`src/rtl/riscv_mc_pkg.sv`:
```
// Shared types and encodings for the RV64 multicycle control unit.
// Holds the state enum, opcode/funct constants and the datapath mux and ALU encodings.
package riscv_mc_pkg;

    typedef enum logic [4:0] {
        S_RESET  = 5'd0,
        S_FETCH  = 5'd1,
        S_DECODE = 5'd2,
        S_EXEC_R = 5'd3,
        S_EXEC_I = 5'd4,
        S_WB_ALU = 5'd5,
        S_ADDR   = 5'd6,
        S_MEM_RD = 5'd7,
        S_WB_MEM = 5'd8,
        S_MEM_WR = 5'd9,
        S_BRANCH = 5'd10,
        S_LUI    = 5'd11,
        S_TRAP   = 5'd12
    } state_t;

    localparam logic [6:0] OP_R      = 7'b0110011;
    localparam logic [6:0] OP_IMM    = 7'b0010011;
    localparam logic [6:0] OP_LOAD   = 7'b0000011;
    localparam logic [6:0] OP_STORE  = 7'b0100011;
    localparam logic [6:0] OP_BRANCH = 7'b1100011;
    localparam logic [6:0] OP_LUI    = 7'b0110111;

    localparam logic [2:0] F3_ADD = 3'b000;
    localparam logic [2:0] F3_D   = 3'b011;
    localparam logic [2:0] F3_BEQ = 3'b000;
    localparam logic [2:0] F3_BNE = 3'b001;

    localparam logic [6:0] F7_ADD = 7'b0000000;
    localparam logic [6:0] F7_SUB = 7'b0100000;

    localparam logic [2:0] ALU_PASS_A = 3'b000;
    localparam logic [2:0] ALU_ADD    = 3'b001;
    localparam logic [2:0] ALU_SUB    = 3'b010;
    localparam logic [2:0] ALU_PASS_B = 3'b111;

    localparam logic [1:0] SRC_B_REG  = 2'b00;
    localparam logic [1:0] SRC_B_FOUR = 2'b01;
    localparam logic [1:0] SRC_B_IMM  = 2'b10;

    localparam logic [2:0] IMM_I = 3'd0;
    localparam logic [2:0] IMM_S = 3'd1;
    localparam logic [2:0] IMM_B = 3'd2;
    localparam logic [2:0] IMM_U = 3'd3;

endpackage

```
`src/rtl/riscv_mc_decode.sv`:
```
// Combinational dispatch from the instruction fields to the state following DECODE.
// Any encoding outside the supported subset lands in TRAP.
module riscv_mc_decode
    import riscv_mc_pkg::*;
(
    input  logic [6:0] opcode,
    input  logic [2:0] funct3,
    input  logic [6:0] funct7,
    output state_t     dispatch
);

    always_comb begin
        dispatch = S_TRAP;
        case (opcode)
            OP_R: begin
                if (funct3 == F3_ADD && (funct7 == F7_ADD || funct7 == F7_SUB))
                    dispatch = S_EXEC_R;
            end
            OP_IMM: begin
                if (funct3 == F3_ADD)
                    dispatch = S_EXEC_I;
            end
            OP_LOAD, OP_STORE: begin
                if (funct3 == F3_D)
                    dispatch = S_ADDR;
            end
            OP_BRANCH: begin
                if (funct3 == F3_BEQ || funct3 == F3_BNE)
                    dispatch = S_BRANCH;
            end
            OP_LUI:  dispatch = S_LUI;
            default: dispatch = S_TRAP;
        endcase
    end

endmodule

```
`src/rtl/riscv_mc_ctrl.sv`:
```
// Multicycle control FSM for the RV64 datapath (add/sub/addi/ld/sd/beq/bne/lui).
// Optional retired-instruction counter enabled by defining RETIRE_CNT_EN.
module riscv_mc_ctrl
    import riscv_mc_pkg::*;
#(
    parameter int MEM_LAT = 1,
    parameter int CNT_W   = 32
) (
    input  logic             CLK,
    input  logic             RST,
    input  logic [6:0]       opcode,
    input  logic [2:0]       funct3,
    input  logic [6:0]       funct7,
    input  logic             alu_zero,
    output logic             rst_dp,
    output logic             pc_wr,
    output logic             pc_src,
    output logic             ir_load,
    output logic             a_wr,
    output logic             b_wr,
    output logic             alu_out_wr,
    output logic             alu_src_a,
    output logic [1:0]       alu_src_b,
    output logic [2:0]       alu_sel,
    output logic [2:0]       imm_type,
    output logic             mem_data_wr,
    output logic             mem_to_reg,
    output logic             reg_wr,
    output logic             halted,
    output logic [4:0]       state_dbg,
    output logic [CNT_W-1:0] retired_cnt
);

    localparam int LAT_W = (MEM_LAT > 1) ? $clog2(MEM_LAT) : 1;
    localparam logic [LAT_W-1:0] LAT_INIT = LAT_W'(MEM_LAT - 1);

    state_t           state, state_next, dispatch;
    logic [LAT_W-1:0] lat_cnt;
    logic             lat_last;

    riscv_mc_decode u_decode (
        .opcode   (opcode),
        .funct3   (funct3),
        .funct7   (funct7),
        .dispatch (dispatch)
    );

    assign lat_last  = (lat_cnt == '0);
    assign state_dbg = state;

    always_ff @(posedge CLK) begin
        if (RST) state <= S_RESET;
        else     state <= state_next;
    end

    // FETCH and MEM_RD are never re-entered directly, so a state change reloads the count.
    always_ff @(posedge CLK) begin
        if (RST)                       lat_cnt <= '0;
        else if (state_next != state)  lat_cnt <= LAT_INIT;
        else if (!lat_last)            lat_cnt <= lat_cnt - 1'b1;
    end

    always_comb begin
        state_next = state;
        case (state)
            S_RESET:  state_next = S_FETCH;
            S_FETCH:  if (lat_last) state_next = S_DECODE;
            S_DECODE: state_next = dispatch;
            S_EXEC_R: state_next = S_WB_ALU;
            S_EXEC_I: state_next = S_WB_ALU;
            S_ADDR:   state_next = (opcode == OP_STORE) ? S_MEM_WR : S_MEM_RD;
            S_MEM_RD: if (lat_last) state_next = S_WB_MEM;
            S_WB_ALU, S_WB_MEM, S_MEM_WR, S_BRANCH, S_LUI:
                      state_next = S_FETCH;
            S_TRAP:   state_next = S_TRAP;
            default:  state_next = S_RESET;
        endcase
    end

    always_comb begin
        rst_dp      = 1'b0;
        pc_wr       = 1'b0;
        pc_src      = 1'b0;
        ir_load     = 1'b0;
        a_wr        = 1'b0;
        b_wr        = 1'b0;
        alu_out_wr  = 1'b0;
        alu_src_a   = 1'b0;
        alu_src_b   = SRC_B_REG;
        alu_sel     = ALU_PASS_A;
        imm_type    = IMM_I;
        mem_data_wr = 1'b0;
        mem_to_reg  = 1'b0;
        reg_wr      = 1'b0;
        halted      = 1'b0;
        case (state)
            S_RESET: rst_dp = 1'b1;
            S_FETCH: begin
                alu_src_b = SRC_B_FOUR;
                alu_sel   = ALU_ADD;
                if (lat_last) begin
                    ir_load = 1'b1;
                    pc_wr   = 1'b1;
                end
            end
            // Branch target is computed here, before the instruction class is known.
            S_DECODE: begin
                a_wr       = 1'b1;
                b_wr       = 1'b1;
                alu_src_b  = SRC_B_IMM;
                imm_type   = IMM_B;
                alu_sel    = ALU_ADD;
                alu_out_wr = 1'b1;
            end
            S_EXEC_R: begin
                alu_src_a  = 1'b1;
                alu_sel    = funct7[5] ? ALU_SUB : ALU_ADD;
                alu_out_wr = 1'b1;
            end
            S_EXEC_I: begin
                alu_src_a  = 1'b1;
                alu_src_b  = SRC_B_IMM;
                alu_sel    = ALU_ADD;
                alu_out_wr = 1'b1;
            end
            S_WB_ALU: reg_wr = 1'b1;
            S_ADDR: begin
                alu_src_a  = 1'b1;
                alu_src_b  = SRC_B_IMM;
                imm_type   = (opcode == OP_STORE) ? IMM_S : IMM_I;
                alu_sel    = ALU_ADD;
                alu_out_wr = 1'b1;
            end
            S_WB_MEM: begin
                reg_wr     = 1'b1;
                mem_to_reg = 1'b1;
            end
            S_MEM_WR: mem_data_wr = 1'b1;
            S_BRANCH: begin
                alu_src_a = 1'b1;
                alu_sel   = ALU_SUB;
                pc_src    = 1'b1;
                pc_wr     = funct3[0] ? !alu_zero : alu_zero;
            end
            S_LUI: begin
                alu_src_b = SRC_B_IMM;
                imm_type  = IMM_U;
                alu_sel   = ALU_PASS_B;
                reg_wr    = 1'b1;
            end
            S_TRAP:  halted = 1'b1;
            default: ;
        endcase
    end

`ifdef RETIRE_CNT_EN
    logic             retire;
    logic [CNT_W-1:0] cnt_q;

    assign retire = (state_next == S_FETCH) &&
                    (state inside {S_WB_ALU, S_WB_MEM, S_MEM_WR, S_BRANCH, S_LUI});

    always_ff @(posedge CLK) begin
        if (RST)         cnt_q <= '0;
        else if (retire) cnt_q <= cnt_q + CNT_W'(1);
    end

    assign retired_cnt = cnt_q;
`else
    assign retired_cnt = '0;
`endif

endmodule

```
`config.mk`:
```
export PLATFORM = ihp-sg13g2
export DESIGN_NAME = riscv_mc_ctrl
export DESIGN_NICKNAME = d
export VERILOG_FILES = /design/src/rtl/riscv_mc_pkg.sv /design/src/rtl/riscv_mc_decode.sv /design/src/rtl/riscv_mc_ctrl.sv
export SDC_FILE = /design/constraint.sdc
export NUM_CORES = 1
export LEC_CHECK = 0
export BUFFER_PORTS_ARGS = -buffer_cell sg13g2_buf_2
export CAP_MARGIN = 20
export CELL_PAD_IN_SITES_DETAIL_PLACEMENT = 1
export CELL_PAD_IN_SITES_GLOBAL_PLACEMENT = 1
export CORE_MARGIN = 20
export CORE_UTILIZATION = 27
export DETAILED_ROUTE_END_ITERATION = 8
export PLACE_DENSITY = 0.9
export SLEW_MARGIN = 40
export SYNTH_ARGS = -nofsm -noshare
export SYNTH_HDL_FRONTEND = slang
export SYNTH_HIERARCHICAL = 1
export SYNTH_SLANG_ARGS = --single-unit
```
`constraint.sdc`:
```
create_clock -name CLK -period 0.9 [get_ports CLK]
set_input_delay 0.045 -clock CLK [delete_from_list [all_inputs] [get_ports CLK]]
set_output_delay 0.045 -clock CLK [all_outputs]
set_load 0.1 [all_outputs]
```
==> flow_metrics.tcl <==
set metrics [dict create \
    outcome "complete, but fails checks" \
    failing_checks "setup timing" \
    clock.fmax_mhz 894 \
    post_synth_instance_area_sq_mm 0.00171 \
    antenna_found_initial 0 \
    cts.reportedPaths.clkPinSlew_ps 30 \
    cts.htree.levels 1 \
    layout-drive-gt1-share_pct 45.7 \
    total_leakage_power_nw 154 \
    router_iterations_before_antenna_repair 4 \
    p_clk_share_pct 9.2 \
    seq_power_share_pct 18.5 \
    gr-total-overflow 0 \
    power_mw 2.29 \
    fanout_violations 0 \
    max_cap_viol_count 0 \
    maxSlewViolCount 0 \
    switching_share_of_power_pct 47.9 \
    clock_tree.root_cell "buf_4" \
    global_route_wire_length_before_repair_mm 11.0 \
    place.port_buffers 43 \
    placed_cell_area_sq_mm 0.00313 \
    clock_buffers_created_by_tritoncts 3 \
    synth_cells 150 \
    drt_drc_violations_left 0 \
    critPathSlowestCell "dfrbpq_2" \
    io-pin-count 77 \
    number_of_inserted_diodes 0 \
    postRouteAntennaNets 0 \
    criticalPathCategory "reg -> reg" \
    taps 0 \
    worstPathCellList "buf_1, buf_1, and2_1, a22oi_1, a21oi_2, buf_2, nor3_2, a21oi_2" \
    p_sw_mw 1.10 \
    grt_max_degree 9 \
    drt-total-wl_mm 7.83 \
    irDropWorstVdd_mv 6.47 \
    hold_violations 0 \
    metal2Wirelength_mm 4.70 \
    synth_top_area_share_pct 17.2 \
    clk-insertion-delay-late_ps 160 \
    die_x_microns 120 \
    library_cell_occupying_the_most_area_in_the_post_synthesis_netlist "dfrbpq_1" \
    timing.hold.ws_ps 54.9 \
    fp.dieArea_sq_mm 0.0143 \
    tightestPinTransition_ps 225 \
    timing.critical_path.arrival_ps 1160 \
    power.combinational.fraction_pct 72.3 \
    dp_worst_setup_slack_ps -286 \
    initialDrtViolationCount 74 \
    timing.critical_path.to_type "register" \
    final_period_minus_worst_setup_slack_ps 1120 \
    synth.ff_latch_count 6 \
    groute.usage.overall_pct 7.14 \
    hpwlAfterDp_mm 5.70 \
    die_height_microns 120 \
    synth.yosys.seq_area_share_pct 17.2 \
    timing.critical_path.fanout_max 7 \
    detail_route.wl_per_cell_microns 28.2 \
    worst_path_largest_cell_delay_ps 220 \
    placement_rows 20 \
    worst_slack_ps -218 \
    routed-via-count 1414 \
    required_ps 940 \
    maximum_clock_insertion_buffer_count 2 \
    unrepaired_setup_endpoints_after_global_routing "yes" \
    gpl.final_weighted_congestion 0.544 \
    initial_core_utilization_pct 28.5 \
    layout.core_utilization_pct 61.2 \
    route.metal3.wl_mm 2.82 \
    most_used_cells_in_the_layout_excluding_fill_and_tap_cells "55 x buf_1, 47 x buf_2, 35 x tielo" \
    internal_power_component_mw 1.19 \
    post-route-period-util_pct 124 \
    netlist-cell-type-count 34 \
    powerDensity_mw_per_mm2 624 \
    cts_tree "done" \
    finalSetupViolations 23 \
    core_area_sq_mm 0.00599 \
    post_drt_via_cell_ratio 5.09 \
    timing.clock.skew_ps 0.861 \
    dpl.cell_count 237 \
    clock_sink_count 6 \
    commonest_non_fill_non_tap_cell_in_the_layout "buf_1" \
    ys_warn_count 4 \
    worst_max_slew_margin_expressed_relative_to_the_limit_pct 91.0 \
    timing.setup.tns_ps -2680 \
    top_area_cells_in_the_synthesized_netlist "dfrbpq_1 17%, buf_1 16%, a21oi_1 5.3%" \
    worstHoldPathType "in -> reg" \
    fin_area_sq_mm 0.00367 \
    nNetsFinal 299 \
    postSynthAreaPerCell_sq_um 11.4 \
    timing.critical_path.from_type "register" \
    grt_pass1_vias 1447 \
    wl_metal4_microns 312 \
    area.growth.synth_to_final_pct 114 \
    final_cells 278 \
]
-- cells by family (layout without fill, tap and decap cells) --
family | count (synthesis) | after routing | share of synthesized area, %
other | 3 | 41 | 1.27
buffers and inverters | 48 | 138 | 26.5
AO/OA/AOI/OAI | 28 | 28 | 16.8
AND/OR/NAND/NOR | 63 | 63 | 36.5
flip-flops | 6 | 6 | 17.2
XOR/XNOR | 2 | 2 | 1.70
-- worst paths after layout --
kind / start / to / slack, ps / cells after the start
max: state_dbg[3] / state_dbg[0] / -220 / 8
min: RST / state_dbg[0] / 50 / 2
max reg2reg: state_dbg[3] / state_dbg[0] / -220 / 8
min reg2reg: lat_cnt / state_dbg[0] / 370 / 2
-- registers in the layout, summed over array words and instances, names as in the netlist --
| register | flops |
|---|---|
| state_dbg | 5 |
| lat_cnt | 1 |
-- synthesized netlist by cell type (all sizes together) --
master and n:
buf 42, a21oi 12, nor2 11, nor3 9, nor4 8, o21ai 8, and2 7, nand2b 7
dfrbpq 6, inv 6, nor2b 6, a22oi 5, nand2 5, nand3b 4, or2 3, a21o 2
and3 2, tielo 2, a221oi 1, nand4 1, tiehi 1, xnor2 1, xor2 1
-- final cells by class --
| class | count | area, sq um |
|---|---|---|
| inverters | 6 | 34.5 |
| flip-flops and latches | 6 | 303 |
| fillers | 441 | 2320 |
| clock buffers | 4 | 50.8 |
| multi-input cells | 93 | 1130 |
| tie cells | 41 | 298 |
| repair buffers | 128 | 1850 |
-- metal layers --
metal / up-vias / track usage [%] / part of all wire, %
Metal3: 59 / 9.29 / 36
Metal2: 663 / 20.7 / 60
Metal1: 692 / - / -
Metal4: 0 / 0.102 / 4.0
Metal5: - / 0 / 0
-- critical path: cells and delay by family (launching register included) --
kind	cells	cell delay (ps)
flip-flops	1	220
buffers and inverters	3	260
AND/OR/NAND/NOR	2	210
AO/OA/AOI/OAI	3	310
-- power groups by stage --
| stage | clock (mW) | combinational, mW | sequential, mW |
|---|---|---|---|
| global route | 0.227 | 1.71 | 0.427 |
| CTS | 0.207 | 1.54 | 0.420 |
| detailed placement | 0 | 1.43 | 0.429 |
| global placement | 0 | 1.40 | 0.426 |
| finish | 0.210 | 1.65 | 0.424 |
| floorplan | 0 | 0.914 | 0.477 |
-- what timing repair did --
action,CTS,global route
pin swaps,22,9
gates cloned,0,0
resized for setup,27,19
setup buffers,33,9
endpoints found under the setup margin,21,24
hold buffers,0,0
Power figures use the tool's default switching activity.
